--- config.mk ---
export PLATFORM = asap7
export DESIGN_NAME = pulse_gen
export DESIGN_NICKNAME = d
export VERILOG_FILES = /design/src/rtl/pulse_gen_pkg.sv /design/src/rtl/pulse_gen_timer.sv /design/src/rtl/pulse_gen.sv
export SDC_FILE = /design/constraint.sdc
export NUM_CORES = 1
export LEC_CHECK = 0
export BUFFER_PORTS_ARGS = -buffer_cell BUFx2_ASAP7_75t_R
export CORE_ASPECT_RATIO = 1.25
export CORE_MARGIN = 1.2
export CORE_UTILIZATION = 58
export CORNER = TC
export DETAILED_ROUTE_END_ITERATION = 12
export GPL_TIMING_DRIVEN = 1
export PLACE_DENSITY = 0.85
export SYNTH_ARGS = -nofsm -noshare
export SYNTH_HDL_FRONTEND = slang
export SYNTH_SLANG_ARGS = --single-unit
export TNS_END_PERCENT = 1
--- constraint.sdc ---
# times in ps, capacitances in fF
create_clock -name io_clk -period 442 [get_ports io_clk]
set_input_delay 22.1 -clock io_clk [delete_from_list [all_inputs] [get_ports io_clk]]
set_output_delay 22.1 -clock io_clk [all_outputs]
set_load 1 [all_outputs]
--- src/rtl/pulse_gen_pkg.sv ---
// pulse_gen_pkg: shared types and constants for the pulse_gen pulse-train
// transmitter.
//   DEFAULT_WIDTH : default width of the count inputs and internal counters
//   state_t       : transmitter phase (IDLE, ACTIVE, INACTIVE)
package pulse_gen_pkg;

  localparam int DEFAULT_WIDTH = 32;

  typedef enum logic [1:0] {
    IDLE     = 2'd0,
    ACTIVE   = 2'd1,
    INACTIVE = 2'd2
  } state_t;

endpackage

--- src/rtl/pulse_gen_timer.sv ---
// pulse_gen_timer: loadable down-counter used to time one pulse phase.
// Ports:
//   i_clk, i_rst  clock and asynchronous active-high reset
//   i_load        load i_load_val (has priority over i_en)
//   i_en          decrement by one when the count is non-zero
//   i_load_val    value to load
//   o_last        high while the count is 1, i.e. the final cycle of a phase
module pulse_gen_timer
  import pulse_gen_pkg::*;
#(
  parameter int W = DEFAULT_WIDTH
) (
  input  logic         i_clk,
  input  logic         i_rst,
  input  logic         i_load,
  input  logic         i_en,
  input  logic [W-1:0] i_load_val,
  output logic         o_last
);

  logic [W-1:0] r_cnt;

  // Phase counter: load, or count down and hold at zero.
  always_ff @(posedge i_clk or posedge i_rst) begin
    if (i_rst) begin
      r_cnt <= {W{1'b0}};
    end else if (i_load) begin
      r_cnt <= i_load_val;
    end else if (i_en && (r_cnt != {W{1'b0}})) begin
      r_cnt <= r_cnt - {{(W-1){1'b0}}, 1'b1};
    end else begin
      r_cnt <= r_cnt;
    end
  end

  assign o_last = (r_cnt == {{(W-1){1'b0}}, 1'b1});

endmodule

--- src/rtl/pulse_gen.sv ---
// pulse_gen: pulse-train transmitter. A one-cycle io_start (with a non-zero
// io_highCnt) launches a train of pulses, each made of an active phase driving
// ~io_defaultLevel for io_highCnt cycles followed by an idle phase of
// io_lowCnt cycles (0 treated as 1). io_busy covers the whole train and
// io_done strobes for one cycle as it ends. Configuration is latched at start.
// Optional feature macro: PULSE_GEN_REPEAT_EN adds io_pulseNum (pulses per
// start, 0 treated as 1); without it every start emits a single pulse.
// Ports:
//   io_clk, io_rst     clock, asynchronous active-high reset
//   io_start           start request, ignored while busy
//   io_highCnt         active phase length (0 = start ignored)
//   io_lowCnt          idle phase length after each pulse
//   io_pulseNum        pulses per start (PULSE_GEN_REPEAT_EN only)
//   io_defaultLevel    idle level
//   io_pulse_out       registered pulse output
//   io_busy, io_done   handshake outputs
module pulse_gen
  import pulse_gen_pkg::*;
#(
  parameter int _RAM_WIDTH = DEFAULT_WIDTH
) (
  input  logic                  io_clk,
  input  logic                  io_rst,
  input  logic                  io_start,
  input  logic [_RAM_WIDTH-1:0] io_highCnt,
  input  logic [_RAM_WIDTH-1:0] io_lowCnt,
`ifdef PULSE_GEN_REPEAT_EN
  input  logic [_RAM_WIDTH-1:0] io_pulseNum,
`endif
  input  logic                  io_defaultLevel,
  output logic                  io_pulse_out,
  output logic                  io_busy,
  output logic                  io_done
);

  localparam logic [_RAM_WIDTH-1:0] ZERO = {_RAM_WIDTH{1'b0}};
  localparam logic [_RAM_WIDTH-1:0] ONE  = {{(_RAM_WIDTH-1){1'b0}}, 1'b1};

  state_t                r_state;
  logic                  r_pulse_out;
  logic                  r_busy;
  logic                  r_done;
  logic                  r_level;
  logic [_RAM_WIDTH-1:0] r_high;
  logic [_RAM_WIDTH-1:0] r_low;
`ifdef PULSE_GEN_REPEAT_EN
  logic [_RAM_WIDTH-1:0] r_left;
`endif

  logic                  w_accept;
  logic                  w_more;
  logic                  w_last;
  logic                  w_load;
  logic                  w_en;
  logic [_RAM_WIDTH-1:0] w_load_val;

  assign w_accept = io_start && (io_highCnt != ZERO);

`ifdef PULSE_GEN_REPEAT_EN
  assign w_more = (r_left > ONE);
`else
  assign w_more = 1'b0;
`endif

  // Timer control: load the next phase length on every phase boundary.
  always_comb begin
    w_load     = 1'b0;
    w_en       = 1'b0;
    w_load_val = ZERO;
    case (r_state)
      IDLE: begin
        w_load     = w_accept;
        w_load_val = io_highCnt;
      end
      ACTIVE: begin
        if (w_last) begin
          w_load     = 1'b1;
          w_load_val = r_low;
        end else begin
          w_en = 1'b1;
        end
      end
      INACTIVE: begin
        if (w_last) begin
          // Final pulse clears the counter so it rests at zero in IDLE.
          w_load     = 1'b1;
          w_load_val = w_more ? r_high : ZERO;
        end else begin
          w_en = 1'b1;
        end
      end
      default: begin
        w_load     = 1'b0;
        w_en       = 1'b0;
        w_load_val = ZERO;
      end
    endcase
  end

  pulse_gen_timer #(
    .W (_RAM_WIDTH)
  ) u_timer (
    .i_clk      (io_clk),
    .i_rst      (io_rst),
    .i_load     (w_load),
    .i_en       (w_en),
    .i_load_val (w_load_val),
    .o_last     (w_last)
  );

  // Train FSM with registered output, busy and done.
  always_ff @(posedge io_clk or posedge io_rst) begin
    if (io_rst) begin
      r_state     <= IDLE;
      r_pulse_out <= 1'b0;
      r_busy      <= 1'b0;
      r_done      <= 1'b0;
      r_level     <= 1'b0;
      r_high      <= ZERO;
      r_low       <= ZERO;
`ifdef PULSE_GEN_REPEAT_EN
      r_left      <= ZERO;
`endif
    end else begin
      case (r_state)
        IDLE: begin
          r_done <= 1'b0;
          if (w_accept) begin
            r_state     <= ACTIVE;
            r_busy      <= 1'b1;
            r_pulse_out <= ~io_defaultLevel;
            r_level     <= io_defaultLevel;
            r_high      <= io_highCnt;
            r_low       <= (io_lowCnt == ZERO) ? ONE : io_lowCnt;
`ifdef PULSE_GEN_REPEAT_EN
            r_left      <= (io_pulseNum == ZERO) ? ONE : io_pulseNum;
`endif
          end else begin
            r_busy      <= 1'b0;
            r_pulse_out <= io_defaultLevel;
          end
        end
        ACTIVE: begin
          r_done <= 1'b0;
          if (w_last) begin
            r_state     <= INACTIVE;
            r_pulse_out <= r_level;
          end else begin
            r_pulse_out <= ~r_level;
          end
        end
        INACTIVE: begin
          if (w_last && w_more) begin
            r_state     <= ACTIVE;
            r_pulse_out <= ~r_level;
            r_done      <= 1'b0;
`ifdef PULSE_GEN_REPEAT_EN
            r_left      <= r_left - ONE;
`endif
          end else if (w_last) begin
            r_state <= IDLE;
            r_busy  <= 1'b0;
            r_done  <= 1'b1;
          end else begin
            r_done <= 1'b0;
          end
        end
        default: begin
          r_state     <= IDLE;
          r_busy      <= 1'b0;
          r_done      <= 1'b0;
          r_pulse_out <= r_level;
        end
      endcase
    end
  end

  assign io_pulse_out = r_pulse_out;
  assign io_busy      = r_busy;
  assign io_done      = r_done;

endmodule

## Word-level counts from Yosys, hierarchy flattened

Index checks and enable logic that the tools add are counted.

| word-level totals | value |
|---|---|
| register bits | 70 |
| bits in latches | 0 |
| memory bits (writable) | 0 |
| ROM bits | 0 |
| input port bits | 68 |
| word-level logic and storage cells | 48 |
| memories kept | 0 |

| cells by class | value |
|---|---|
| add/subtract/negate cells | 1 |
| multiply operators | 0 |
| divide/modulo/power cells | 0 |
| magnitude comparators | 0 |
| eq/ne operators | 6 |
| shift operators | 0 |
| mux-type cells | 20 |
| bitwise operators | 3 |
| reduce and logical (&&, ||, !) cells | 11 |

Operators by type and width:

| operator | number |
|---|---|
| 32-bit 2-to-1 mux | 4 |
| 32-bit one-hot mux with 2 select lines | 1 |
| 32-bit nonzero test | 2 |
| 32-bit by 1-bit == test with 1-bit output (second input constant) | 1 |
| 32-bit logical NOT | 1 |
| 32-bit by 1-bit subtractor with 32-bit output (second input constant) | 1 |
| 1-bit 2-to-1 mux | 8 |
| 2-bit 2-to-1 mux | 3 |
| 2-bit inequality test (second input constant) | 3 |
| 1-bit one-hot mux with 3 select lines | 2 |
| 2-bit one-hot mux with 3 select lines | 1 |
| 2-bit AND reduction | 2 |
| 1-bit inverter | 3 |
| 3-bit AND reduction | 1 |
| 2-bit by 1-bit == test with 1-bit output (second input constant) | 1 |
| 2-bit == test (second input constant) | 1 |
| 1-bit logical AND | 2 |
| 2-bit logical NOT | 1 |
| 1-bit one-hot mux with 2 select lines | 1 |
| 2-bit nonzero test | 1 |
| 2-bit OR reduction | 1 |

## Depth between registers and ports, before layout

Gate-level depths: netlist of the first run.

| logic depth | value |
|---|---|
| depth after elaboration | 6 |
| mapped depth | 8 |

## Hierarchy

Synthesis of the first run repeated with hierarchy kept, for this count alone.

| second synthesis, totals | value |
|---|---|
| cells, all modules | 500 |
| area total of the unflattened synthesis | 69.590 um2 |

Modules (own cells, without submodules):

| module | times used | cells each | area each (um2) | seq. area each (um2) |
|---|---|---|---|---|
| pulse_gen_timer | 1 | 261 | 37.281 | 12.131 |
| pulse_gen | 1 | 239 | 32.309 | 14.405 |

## Worst setup path after synthesis of the first run

Ideal clock, no wire load.

| path | value |
|---|---|
| path type | register to register |
| start point | register u_timer.r_cnt[4] |
| end point | register u_timer.r_cnt[10] |
| data arrival time | 307.7 ps |
| required time | 420.8 ps |
| path slack | 113.1 ps |
| cell stages (with the launch flop) | 8 |
| path buffers | 1 |
| clock period less this slack | 328.9 ps |
| cells stage by stage | DFFASRHQNx1 AND4x2 AND4x1 AND5x1 BUFx3 AO32x1 AND2x2 AO221x1 |

| on the way | value |
|---|---|
| word-level cells in the longest chain between the ends | 5 |
| elaborated cells on any way between the ends | 13 |
| classes of those cells | add/sub: 1; eq/ne: 1; mux: 8; reduce/logical: 3 |

Ends and longest elaborated chain:

| element | line | source |
|---|---|---|
| from (decl) | pulse_gen_timer.sv:21 | `logic [W-1:0] r_cnt;` |
| from (signal assigned) | pulse_gen_timer.sv:26 | `r_cnt <= {W{1'b0}};` |
| from (signal assigned) | pulse_gen_timer.sv:28 | `r_cnt <= i_load_val;` |
| from (signal assigned) | pulse_gen_timer.sv:30 | `r_cnt <= r_cnt - {{(W-1){1'b0}}, 1'b1};` |
| branches (longest 5 deep; another with 32-bit by 1-bit subtractor with 32-bit output) | - |  |

Several ways; the timed one is not identified. The select of a mux whose other input is x is not followed.
A chain may end at the register's enable or synchronous reset.

## Worst setup path in the final report of the first run

| path | value |
|---|---|
| start point | register r_state[0] |
| end point | register u_timer.r_cnt[24] |

| on the way | value |
|---|---|
| word-level cells in the longest chain between the ends | 5 |
| elaborated cells on any way between the ends | 10 |
| classes of those cells | eq/ne: 2; mux: 4; reduce/logical: 4 |

Ends and longest elaborated chain:

| element | line | source |
|---|---|---|
| from (decl) | pulse_gen.sv:39 | `state_t r_state;` |
| from (signal assigned) | pulse_gen.sv:114 | `r_state <= IDLE;` |
| from (signal assigned) | pulse_gen.sv:129 | `r_state <= ACTIVE;` |
| from (signal assigned) | pulse_gen.sv:146 | `r_state <= INACTIVE;` |
| 2-bit == test / 2-bit by 1-bit == test with 1-bit output (equally long branches) | pulse_gen.sv:70 | `case (r_state)` |
| 2-bit OR reduction (no source line) | - |  |
| 1-bit 2-to-1 mux | - |  |
| 1-bit logical AND | pulse_gen_timer.sv:29 | `end else if (i_en && (r_cnt != {W{1'b0}})) begin` |
| 2-bit nonzero test (no source line) | - |  |
| to (signal assigned) | pulse_gen_timer.sv:28 |  |
| to (signal assigned) | pulse_gen_timer.sv:30 |  |
| to (signal assigned) | pulse_gen_timer.sv:32 | `r_cnt <= r_cnt;` |

Parallel ways exist; a longest one is shown, timed or not.

==> key figures, run 1 <==
CTS
  – Number of buffers on the longest clock path: 2
  – TritonCTS clock tree: built
  – Clock latency on the worst-skew pair: 64 ps
  – Resized cells post-CTS: 0
  – CTS buffer count: 9
  – Clk Tree Root Cell: BUFx4_ASAP7_75t_R
  – Clock-pin slew reported for the worst setup and hold paths after clock tree synthesis: 23 ps
  – CTS sink count: 70
  – H-tree depth: 3

Cells and area
  – Filler cells: 451
  – # diodes: 0
  – Number of nets in the final layout: 744
  – Layout overhead on the synthesized area: 24.22%
  – Fraction of final layout cells sized beyond drive strength 1: 0.3941

Route
  – Post-detailed-routing wire length: 1.804 mm
  – Detail-routed via count per cell: 7.983
  – Wire length per cell after detailed routing: 2.355 µm
  – Initial DRC count: 292
  – Final routed DRC violation total: 0
  – Antenna violation net count after detailed routing: 0
  – Vias: 6115
  – Number of optimization iterations in the first detailed-route pass: 4

Timing
  – Period utilisation layout: 0.8788
  – Hold WS: 1.414 ps
  – Max-slew violations: 0
  – Final total negative setup slack: 0 ps
  – Number of endpoints failing setup at the final stage: 0
  – Maximum clock rate: 2.574 GHz
  – Layout Skew: 3.861 ps
  – Setup repair after global routing missed its margin: no
  – Time the final worst path needs with I/O delays and setup: 388.4 ps
  – Number of hold violations in the final report: 0
  – Max-slew headroom at the worst pin: 0.3542
  – Worst slew pin tran: 206.7 ps

Global route
  – Maximum number of pins on one net before global-route repair: 46
  – Total track usage: 0.1294
  – Via count of the first global-routing pass: 5435
  – GRT overflow: 0
  – First-pass GRT wire length: 2.762 mm

Floorplan
  – Number of ports placed on the die boundary: 71
  – Rows: 43
  – Area of the placeable core: 109.1 µm²
  – Die Y: 14.21 µm
  – Starting utilization of the core area: 0.5933
  – Die outline area: 168.4 µm²
  – Horizontal die dimension: 11.85 µm

Synth
  – Sequential area share after synthesis: 0.4100
  – Number of instances in the synthesized netlist: 478
  – Flip-flop and latch count after synthesis: 70
  – Average cell area after synthesis: 0.1354 µm²
  – Post-synthesis cell type with the largest combined area: DFFASRHQNx1_ASAP7_75t_R
  – Synth area leaders: DFFASRHQNx1_ASAP7_75t_R 41%, AO21x1_ASAP7_75t_R 6.5%, AO32x1_ASAP7_75t_R 5.6%
  – Count of distinct cell types in the synthesized netlist: 34
  – Share of the synthesized area in the top cell type: 0.4100
  – Most instantiated flip-flop cell in the synthesis netlist: DFFASRHQNx1_ASAP7_75t_R
  – Async S/R FF share, synth: 1.000
  – Cell area after synthesis: 64.72 µm²
  – Dominant cell by count in the synthesized netlist: INVx1_ASAP7_75t_R
  – Cell types with the highest counts after synthesis: 78 x INVx1_ASAP7_75t_R, 70 x DFFASRHQNx1_ASAP7_75t_R, 48 x AO21x1_ASAP7_75t_R
  – Synth Warn #: 1

Critical path
  – Critical path class: flip-flop to flip-flop
  – Data arrival time of the worst path: 448 ps
  – Register-to-Register Path Depth: 6
  – Required time at the worst-slack endpoint: 501 ps
  – Setup slack of the most critical reg-to-reg path: 54 ps
  – Worst-path fanout max: 21
  – Critical path capture point type: flip-flop
  – Setup crit start kind: flip-flop
  – Source of the worst register-to-register timing path: r_state[0]
  – Destination of the worst register-to-register timing path: u_timer.r_cnt[24]

Pwr
  – Static Leakage: 0.05917 µW
  – Peak supply drop: 4.599 mV
  – Power per cell area: 12270 mW/mm²

Min path
  – Class of the tightest hold or removal check: primary input to async pin

Placement
  – Total half-perimeter wirelength after legalization and detailed placement: 1.204 mm
  – Routability-driven placement congestion ratio: 0.5864
  – Count of buffers from port buffering: 70

Status
  – Run status: complete, no violations

Flow run
  – Number of maximum-capacitance violations: 0
==> critical path, cell delays in order, from the launching register on <==
cell,delay [ps]
DFFASRHQNx1_ASAP7_75t_R,76
BUFx3_ASAP7_75t_R,43
AND3x1_ASAP7_75t_R,84
NAND2x2_ASAP7_75t_R,58
BUFx6f_ASAP7_75t_R,42
AO33x2_ASAP7_75t_R,42
AO221x1_ASAP7_75t_R,29
==> layer usage <==
metal  wire (µm)  vias to the layer above  global-route usage
M6             0                        0                   0
M1             -                     2123                   -
M2           505                     3196              0.2763
M4           294                       85             0.03639
M5            75                        0             0.04007
M7             0                        -                   0
M3           928                      711              0.2767
==> final cells by class <==
cell class | instances | area, µm² | area share
multi-input cells | 291 | 31.52 | 0.3921
flip-flops and latches | 70 | 26.54 | 0.3301
repair buffers | 156 | 11.61 | 0.1444
inverters | 78 | 3.426 | 0.04262
tie cells | 70 | 3.062 | 0.03808
well taps | 86 | 2.508 | 0.03119
clock buffers | 13 | 1.575 | 0.01959
clock inverters | 2 | 0.1604 | 0.001995
==> cells in the final DEF, fill, tap and decap left out, types with 9 or more instances in the layout <==
master                     n
AND2x2_ASAP7_75t_R        18
AND3x1_ASAP7_75t_R        16
OR4x1_ASAP7_75t_R         14
OR5x1_ASAP7_75t_R         10
INVx1_ASAP7_75t_R         77
BUFx2_ASAP7_75t_R        145
NAND2x1_ASAP7_75t_R       21
AO221x1_ASAP7_75t_R       19
DFFASRHQNx1_ASAP7_75t_R   70
TIEHIx1_ASAP7_75t_R       70
AND4x1_ASAP7_75t_R        14
AO21x1_ASAP7_75t_R        48
BUFx3_ASAP7_75t_R         11
BUFx4_ASAP7_75t_R          9
AO33x2_ASAP7_75t_R        21
OA21x2_ASAP7_75t_R        34
AO32x1_ASAP7_75t_R        31
==> per-stage QoR <==
stage	power, µW	std cells	area (µm²)	utilization	setup slack [ps]
after CTS	968.3	760	79.96	0.7330	65.73
after global placement	820.3	677	73.26	0.6716	69.74
after floorplan	771.6	547	67.74	-	113.1
final	986.2	766	80.39	0.7370	53.55
after global routing	1009	766	80.39	0.7370	50.03
after detailed placement	828.0	677	73.26	0.6716	69.90
==> power by group <==
| group | internal [µW] | switching (µW) | total [µW] |
|---|---|---|---|
| Combinational | 254 | 247 | 501 |
| Sequential | 296 | 53.8 | 350 |
| Clock | 67.1 | 68.5 | 136 |
| Total | 617 | 369 | 986 |
==> logic make-up after synthesis <==
logic type	Yosys count	share of synthesized area
other cells	1	0.0006758
buf+inv	116	0.1023
simple gates	114	0.1705
flops	70	0.4100
compound gates	172	0.3041
xor+xnor	5	0.01239
==> flip-flops by register name (all words and copies together) (netlist names) <==
name and flops:
io_busy 1, io_done 1, io_pulse_out 1, r_level 1, r_low 32, r_state 2, u_timer.r_cnt 32
==> worst max-delay path by stage <==
stage                                 from  cells after the start           endpoint  slack, ps
after floorplan           u_timer.r_cnt[4]                      7  u_timer.r_cnt[10]        113
after global placement    u_timer.r_cnt[8]                      6   u_timer.r_cnt[5]         70
after detailed placement  u_timer.r_cnt[8]                      6   u_timer.r_cnt[5]         70
after CTS                 u_timer.r_cnt[8]                      6   u_timer.r_cnt[5]         66
after global routing            r_state[0]                      6  u_timer.r_cnt[24]         50
final                           r_state[0]                      6  u_timer.r_cnt[24]         54
==> repair_timing <==
action                    in CTS  in global routing
setup buffers                  0                  0
hold endpoints to repair      36                  6
hold buffers                  68                  6
Note: power is estimated with default switching activity, not from simulation.
==> run 2, diff against run 1 <==
--- a/config.mk
+++ b/config.mk
@@ -5,14 +5,15 @@
 export SDC_FILE = /design/constraint.sdc
 export NUM_CORES = 1
 export LEC_CHECK = 0
+export ABC_AREA = 1
 export BUFFER_PORTS_ARGS = -buffer_cell BUFx2_ASAP7_75t_R
 export CORE_ASPECT_RATIO = 1.25
 export CORE_MARGIN = 1.2
-export CORE_UTILIZATION = 58
+export CORE_UTILIZATION = 60
 export CORNER = TC
 export DETAILED_ROUTE_END_ITERATION = 12
 export GPL_TIMING_DRIVEN = 1
-export PLACE_DENSITY = 0.85
+export PLACE_DENSITY = 0.86
 export SYNTH_ARGS = -nofsm -noshare
 export SYNTH_HDL_FRONTEND = slang
 export SYNTH_SLANG_ARGS = --single-unit
==> run 2 against run 1 <==
  * Setup slack better by 7.0 ps
  * Cell count up 21%
  * Sequential power down 53%
  * Critical path depth up 4
  * Register-to-register slack better by 7 ps
  * Critical endpoint is now u_timer.r_cnt[18]
  * Largest cell class unchanged
==> key figures, run 2 <==
Status
  – Run status: complete, no violations

Cells and area
  – Largest registers in the final layout: r_low: 32 flops, u_timer.r_cnt: 32 flops, r_state: 2 flops
  – Layout overhead on the synthesized area: 21.07%
  – # diodes: 0 (unchanged)
  – Final cell count without fillers: 925 (+21%)
  – Number of nets in the final layout: 895 (+20%)
  – Fraction of final layout cells sized beyond drive strength 1: 0.3309 (-0.06319)
  – Most frequent standard cell in the layout excluding fill and tap cells: BUFx2_ASAP7_75t_R
  – Commonest cells after routing, fill and taps aside: 151 x BUFx2_ASAP7_75t_R, 101 x NAND2x1_ASAP7_75t_R, 81 x INVx1_ASAP7_75t_R, 71 x NOR2x1_ASAP7_75t_R

Route
  – Antenna violation net count after detailed routing: 0 (unchanged)
  – Vias: 6014 (-1.7%)
  – Post-detailed-routing wire length: 1.698 mm (-5.9%)
  – Final routed DRC violation total: 0 (unchanged)
  – Initial DRC count: 121 (-59%)
  – Wire length per cell after detailed routing: 1.836 µm (-22%)
  – Number of optimization iterations in the first detailed-route pass: 4 (unchanged)
  – Detail-routed via count per cell: 6.502 (-19%)

CTS
  – Clock-pin slew reported for the worst setup and hold paths after clock tree synthesis: 23 ps (about the same)
  – TritonCTS clock tree: built
  – CTS sink count: 70 (unchanged)
  – Clock latency on the worst-skew pair: 63 ps (about the same)
  – H-tree depth: 3 (unchanged)
  – CTS buffer count: 9 (unchanged)
  – Clk Tree Root Cell: BUFx4_ASAP7_75t_R
  – Number of buffers on the longest clock path: 2 (unchanged)

Synth
  – Most instantiated flip-flop cell in the synthesis netlist: DFFASRHQNx1_ASAP7_75t_R
  – Flip-flop and latch count after synthesis: 70 (unchanged)
  – Average cell area after synthesis: 0.1307 µm² (-3.5%)
  – Number of instances in the synthesized netlist: 615 (+29%)
  – Dominant cell by count in the synthesized netlist: NAND2x1_ASAP7_75t_R
  – Synth area leaders: DFFASRHQNx1_ASAP7_75t_R 33%, NAND2x1_ASAP7_75t_R 11%, NOR2x1_ASAP7_75t_R 7.7%
  – Share of the synthesized area in the top cell type: 0.3301 (-0.07993)
  – Count of distinct cell types in the synthesized netlist: 32 (-5.9%)
  – Post-synthesis cell type with the largest combined area: DFFASRHQNx1_ASAP7_75t_R
  – Async S/R FF share, synth: 1.000 (unchanged)
  – Cell types with the highest counts after synthesis: 101 x NAND2x1_ASAP7_75t_R, 82 x INVx1_ASAP7_75t_R, 71 x NOR2x1_ASAP7_75t_R
  – Synth Warn #: 1 (unchanged)
  – Cell area after synthesis: 80.39 µm² (+24%)
  – Sequential area share after synthesis: 0.3301 (-0.07993)

Pwr
  – Power per cell area: 3653 mW/mm² (-70%)
  – Static Leakage: 0.07953 µW (+34%)
  – Peak supply drop: 1.756 mV (-62%)
  – Post-layout power: 355.6 µW (-64%)

Timing
  – Number of endpoints failing setup at the final stage: 0 (unchanged)
  – Final total negative setup slack: 0 ps (unchanged)
  – Max-slew headroom at the worst pin: 0.4777 (+0.1235)
  – Time the final worst path needs with I/O delays and setup: 381.4 ps (-7.041 ps)
  – Hold WS: 1.686 ps (+0.2713 ps)
  – Max-slew violations: 0 (unchanged)
  – Maximum clock rate: 2.622 GHz (+1.8%)
  – Worst slew pin tran: 167.1 ps (-39.51 ps)
  – Setup repair after global routing missed its margin: no
  – Number of hold violations in the final report: 0 (unchanged)
  – Layout Skew: 4.555 ps (+0.6940 ps)
  – Period utilisation layout: 0.8629 (-0.01593)

Floorplan
  – Area of the placeable core: 130.2 µm² (+19%)
  – Die Y: 15.34 µm (+8.0%)
  – Starting utilization of the core area: 0.6175 (+0.02418)
  – Die outline area: 195.6 µm² (+16%)
  – Rows: 47 (+9.3%)
  – Horizontal die dimension: 12.75 µm (+7.6%)
  – Number of ports placed on the die boundary: 71 (unchanged)

Critical path
  – Largest stage delay, worst path: 82 ps (-2 ps)
  – Critical path class: flip-flop to flip-flop
  – Setup slack of the most critical reg-to-reg path: 61 ps (+7 ps)
  – Cell type group with the largest total delay on the critical path: simple AND/OR/NAND/NOR gates
  – Data arrival time of the worst path: 429 ps (-19 ps)
  – Number of buffers and inverters on the critical path: 2 (unchanged)
  – Setup crit start kind: flip-flop
  – Critical path capture point type: flip-flop
  – Required time at the worst-slack endpoint: 490 ps (-12 ps)
  – Worst-path fanout max: 35 (+67%)
  – Crit path max-delay cell type: DFFASRHQNx1_ASAP7_75t_R
  – Ordered list of cells on the worst path: NAND2x2 > NOR2x2 > NAND2x2 > NOR2x2 > NAND3x1 > OAI21x1 > BUFx3 > INVx1 > NOR2x1 > OAI21x1

Placement
  – Placed cell count: 830 (+23%)
  – Routability-driven placement congestion ratio: 0.5729 (-2.3%)
  – Total half-perimeter wirelength after legalization and detailed placement: 1.229 mm (+2.1%)
  – Count of buffers from port buffering: 70 (unchanged)

Global route
  – Maximum number of pins on one net before global-route repair: 68 (+48%)
  – Via count of the first global-routing pass: 5907 (+8.7%)
  – First-pass GRT wire length: 2.750 mm (-0.43%)
  – Total track usage: 0.1077 (-0.02165)
  – GRT overflow: 0 (unchanged)

Flow run
  – Number of maximum-capacitance violations: 0 (unchanged)

Min path
  – Class of the tightest hold or removal check: primary input to flip-flop
[run 2: cell types whose count changed after synthesis, sizes merged, moves of 21 or more]
cell and change:
AO21 -41, AOI21 +21, NOR2 +73, AO33 -21, OAI21 +33, NAND2 +98, AO32 -31, OR3 +30
OAI22 +29
[run 2: cell families (layout without fill, tap and decap cells)]
kind of cell	after synthesis	count (layout)	synth area share
and+or+nand+nor	280	280	0.3618
AOI/OAI and AO/OA	134	134	0.1971
buffers and inverters	115	262	0.08052
DFF	70	70	0.3301
xor gates and xnor gates	15	15	0.02992
other	1	70	0.0005441
[run 2: path summary, 6_finish.rpt]
kind | from | end | cells after the start
worst max-delay path | u_timer.r_cnt[16] | u_timer.r_cnt[18] | 10
worst min-delay path | io_highCnt[27] | u_timer.r_cnt[27] | 5
worst max register to register | u_timer.r_cnt[16] | u_timer.r_cnt[18] | 10
worst min register to register | r_level | r_level | 1
max in group asynchronous | io_rst | r_low[20] | 4
min in group asynchronous | io_rst | u_timer.r_cnt[1] | 3
[run 2: per-stage QoR]
step / instance area [µm²] / worst slack (ps) / utilization
finish: 97.34 / 60.59 / 0.7476
global route: 97.34 / 48.38 / 0.7476
CTS: 97.19 / 64.48 / 0.7465
detailed placement: 89.77 / 61.28 / 0.6895
global placement: 89.77 / 70.55 / 0.6895
floorplan: 83.41 / 100.6 / -
[run 2: timing repair]
item,4_1_cts,5_1_grt
gates resized for setup,0,0
setup buffers,0,0
hold buffers,78,2
hold endpoints to repair,79,2
[run 2: where the power goes]
| group | internal [µW] | total (µW) | switching (µW) | leakage (µW) |
|---|---|---|---|---|
| combinational | 29.3 | 58.3 | 29.0 | 0.0636 |
| clock | 67.1 | 134 | 67.2 | 0.00217 |
| sequential | 159 | 163 | 3.57 | 0.0138 |
[run 2: final cells by class]
type	count	area (µm²)
Fill cell	595	32.86
Tie cell	70	3.062
Tap cell	94	2.741
Clock inverter	2	0.1604
Multi-Input combinational cell	429	47.34
Clock buffer	13	1.575
Timing Repair Buffer	162	12.10
Inverter	85	3.820
Sequential cell	70	26.54
[run 2: metal layers]
layer	vias up	wire [µm]	GRT usage
M2	3279	527	0.2142
M4	54	155	0.02296
M3	359	955	0.2523
M6	0	0	0
M5	0	59	0.02852
M1	2322	-	-
M7	-	0	0
[run 2: worst register-to-register path, stage by stage (launching register included)]
cell	delay, ps
DFFASRHQNx1_ASAP7_75t_R	82
NAND2x2_ASAP7_75t_R	28
NOR2x2_ASAP7_75t_R	23
NAND2x2_ASAP7_75t_R	25
NOR2x2_ASAP7_75t_R	28
NAND3x1_ASAP7_75t_R	25
OAI21x1_ASAP7_75t_R	21
BUFx3_ASAP7_75t_R	65
INVx1_ASAP7_75t_R	37
NOR2x1_ASAP7_75t_R	19
OAI21x1_ASAP7_75t_R	15
==> run 3, diff against run 2 <==
--- a/config.mk
+++ b/config.mk
@@ -9,11 +9,12 @@
 export BUFFER_PORTS_ARGS = -buffer_cell BUFx2_ASAP7_75t_R
 export CORE_ASPECT_RATIO = 1.25
 export CORE_MARGIN = 1.2
-export CORE_UTILIZATION = 60
+export CORE_UTILIZATION = 57
 export CORNER = TC
 export DETAILED_ROUTE_END_ITERATION = 12
 export GPL_TIMING_DRIVEN = 1
-export PLACE_DENSITY = 0.86
+export PLACE_DENSITY = 0.83
+export SKIP_CTS_REPAIR_TIMING = 1
 export SYNTH_ARGS = -nofsm -noshare
 export SYNTH_HDL_FRONTEND = slang
 export SYNTH_SLANG_ARGS = --single-unit
==> run 3 against run 2 <==
  * Via count shrank 1.3%
  * Hold slack lost 1.3 ps
  * Critical path type unchanged
  * Highest routed layer unchanged
  * Count of clock-buffer cells in the layout grew 2
  * Fmax grew 0.72%
  * Non-clock buffer count shrank 3
==> key figures, run 3 (same netlist as run 2, synthesis figures left out) <==
Status
  – Run status: complete, no violations

Global route
  – Via count of the first global-routing pass: 5415 (-8.3%)
  – First-pass GRT wire length: 2.494 mm (-9.3%)
  – M2 Use GR: 0.2047 (-0.009490)
  – GRT overflow: 0 (unchanged)
  – M4 GRT Util: 0.02328 (+0.0003226)
  – Total track usage: 0.09344 (-0.01429)
  – Maximum number of pins on one net before global-route repair: 68 (unchanged)
  – Global Route M3 Usage: 0.1976 (-0.05472)
  – Gr busiest metal: M2

Timing
  – Max-slew headroom at the worst pin: 0.1333 (-0.3444)
  – Number of hold violations in the final report: 0 (unchanged)
  – Number of endpoints failing setup at the final stage: 0 (unchanged)
  – Setup repair after global routing missed its margin: no
  – Final total negative setup slack: 0 ps (unchanged)
  – Layout Skew: 3.849 ps (-0.7061 ps)
  – Maximum clock rate: 2.641 GHz (+0.72%)
  – Hold WS: 0.3861 ps (-1.300 ps)
  – Worst slew pin tran: 277.3 ps (+110.2 ps)
  – Time the final worst path needs with I/O delays and setup: 378.7 ps (-2.739 ps)
  – Max-slew violations: 0 (unchanged)
  – Period utilisation layout: 0.8567 (-0.006196)

Critical path
  – Ordered list of cells on the worst path: NAND2x1 > NOR2x1 > NAND2x1 > NOR2x2 > NAND3x1 > OAI21x1 > BUFx3 > INVx1 > NOR2x1 > OAI21x1
  – Crit. Startpoint: u_timer.r_cnt[28]
  – Number of buffers and inverters on the critical path: 2 (unchanged)
  – Required time at the worst-slack endpoint: 487 ps (-3 ps)
  – Critical path depth: 10 (unchanged)
  – Largest stage delay, worst path: 78 ps (-3 ps)
  – Register-to-Register Path Depth: 10 (unchanged)
  – Critical path capture point type: flip-flop
  – Data arrival time of the worst path: 424 ps (-5 ps)
  – Destination of the worst register-to-register timing path: u_timer.r_cnt[18]
  – Worst-path fanout max: 35 (unchanged)
  – Setup slack of the most critical reg-to-reg path: 63 ps (+3 ps)
  – Critical path class: flip-flop to flip-flop
  – Source of the worst register-to-register timing path: u_timer.r_cnt[28]
  – Crit path max-delay cell type: DFFASRHQNx1_ASAP7_75t_R
  – Setup crit start kind: flip-flop
  – Cell type group with the largest total delay on the critical path: simple AND/OR/NAND/NOR gates
  – Critical Path End: u_timer.r_cnt[18]

Flow run
  – Number of maximum-capacitance violations: 0 (unchanged)

Floorplan
  – Horizontal die dimension: 13.02 µm (+2.1%)
  – Number of ports placed on the die boundary: 71 (unchanged)
  – Starting utilization of the core area: 0.5891 (-0.02837)
  – Area of the placeable core: 136.5 µm² (+4.8%)
  – Die outline area: 204.2 µm² (+4.4%)
  – Rows: 48 (+2.1%)
  – Die Y: 15.68 µm (+2.2%)

Min path
  – Hold depth: 5 (unchanged)
  – Class of the tightest hold or removal check: primary input to flip-flop
  – Startpoint of the lowest-slack hold path: io_highCnt[6]

Pwr
  – Sequential power share: 0.437 (-0.021)
  – Peak supply drop: 1.754 mV (-0.12%)
  – Int Pwr: 274.9 µW (+7.5%)
  – Clock share of power: 0.408 (+0.030)
  – Net switching fraction of the power: 0.2628 (-0.01771)
  – Power per cell area: 3822 mW/mm² (+4.6%)
  – Static Leakage: 0.08002 µW (+0.61%)
  – Combinational cell fraction of total power: 0.155 (-0.009)
  – Net Switching: 98.05 µW (-1.7%)

Route
  – Vias: 5933 (-1.3%)
  – Final routed DRC violation total: 0 (unchanged)
  – Sum of M3 wire segment lengths after detailed routing: 889 µm (-6.9%)
  – Post-detailed-routing wire length: 1.633 mm (-3.8%)
  – Antenna violation net count after detailed routing: 0 (unchanged)
  – M2 layer wirelength in the final routing: 533 µm (+1.1%)
  – Initial DRC count: 108 (-11%)
  – Number of optimization iterations in the first detailed-route pass: 4 (unchanged)
  – M4 layer wire length in the routed design: 148 µm (-4.5%)
  – Wire length per cell after detailed routing: 1.765 µm (-3.8%)
  – Detail-routed via count per cell: 6.414 (-1.3%)

Cells and area
  – Filler cells: 640 (+7.6%)
  – Post-route standard cell area excluding fillers: 97.60 µm² (+0.27%)
  – Layout overhead on the synthesized area: 21.40%
  – Largest registers in the final layout: r_low: 32 flops, u_timer.r_cnt: 32 flops, r_state: 2 flops
  – Most frequent standard cell in the layout excluding fill and tap cells: BUFx2_ASAP7_75t_R
  – Final cell count without fillers: 925 (unchanged)
  – Final core utilization: 0.7152 (-0.03242)
  – Fraction of final layout cells sized beyond drive strength 1: 0.3293 (-0.001614)
  – Commonest cells after routing, fill and taps aside: 147 x BUFx2_ASAP7_75t_R, 101 x NAND2x1_ASAP7_75t_R, 81 x INVx1_ASAP7_75t_R, 71 x NOR2x1_ASAP7_75t_R
  – Number of nets in the final layout: 892 (-0.34%)
  – # diodes: 0 (unchanged)

Placement
  – Routability-driven placement congestion ratio: 0.5849 (+2.1%)
  – Placed cell count: 832 (+0.24%)
  – Total half-perimeter wirelength after legalization and detailed placement: 1.206 mm (-1.9%)
  – Placed standard-cell area: 89.89 µm² (+0.13%)
  – Count of buffers from port buffering: 70 (unchanged)

CTS
  – CTS sink count: 70 (unchanged)
  – TritonCTS clock tree: built
  – Clk Tree Root Cell: BUFx4_ASAP7_75t_R
  – CTS buffer count: 9 (unchanged)
  – Clock-pin slew reported for the worst setup and hold paths after clock tree synthesis: 22 ps (-2 ps)
  – Number of buffers on the longest clock path: 2 (unchanged)
  – Clock latency on the worst-skew pair: 63 ps (about the same)
  – H-tree depth: 3 (unchanged)
run 3: changes by cell type in the layout (fill, tap and decap cells not counted), sizes merged:
cell,before,now
INV,87,86
BUF,175,174
run 3: stage by stage:
| step | total power [µW] | worst slack (ps) |
|---|---|---|
| after floorplan | 195.6 | 100.6 |
| after global placement | 212.2 | 68.24 |
| after detailed placement | 212.7 | 61.71 |
| after CTS | 361.1 | 65.67 |
| after global routing | 381.7 | 49.54 |
| final | 373.0 | 63.33 |
run 3: final cells by class:
type / count / area (µm²) / share of cell area
tie cells: 70 / 3.062 / 0.03137
clock inverters: 1 / 0.07290 / 0.0007469
repair buffers: 159 / 11.94 / 0.1223
flip-flops and latches: 70 / 26.54 / 0.2719
multi-input cells: 429 / 47.34 / 0.4851
well taps: 96 / 2.799 / 0.02868
inverters: 85 / 3.820 / 0.03914
clock buffers: 15 / 2.027 / 0.02076
run 3: metal layers:
metal,share of wire,up-vias
M2,0.33,3228
M3,0.54,334
M1,-,2318
M6,0,0
M7,0,-
M4,0.091,53
M5,0.038,0
run 3: worst min path at each step:
stage                            end  slack [ps]
global placement            r_low[0]          46
global route                 r_level        0.09
floorplan                   r_low[0]          27
CTS                         r_low[0]         -23
finish              u_timer.r_cnt[6]         0.4
detailed placement          r_low[0]          47
run 3: worst reg2reg max path: cells and delay by family, from the launching register on:
kind | cells | stage delay [ps]
DFF | 1 | 78
AOI/OAI and AO/OA | 2 | 36
buffers and inverters | 2 | 99
and+or+nand+nor | 6 | 149
run 3: power by group through the flow:
stage               Clock [µW]  Sequential (µW)  Combinational (µW)
CTS                        153              163                45.2
floorplan                    0              168                28.1
global placement             0              168                44.6
global route               158              163                60.4
detailed placement           0              168                45.0
finish                     152              163                57.8
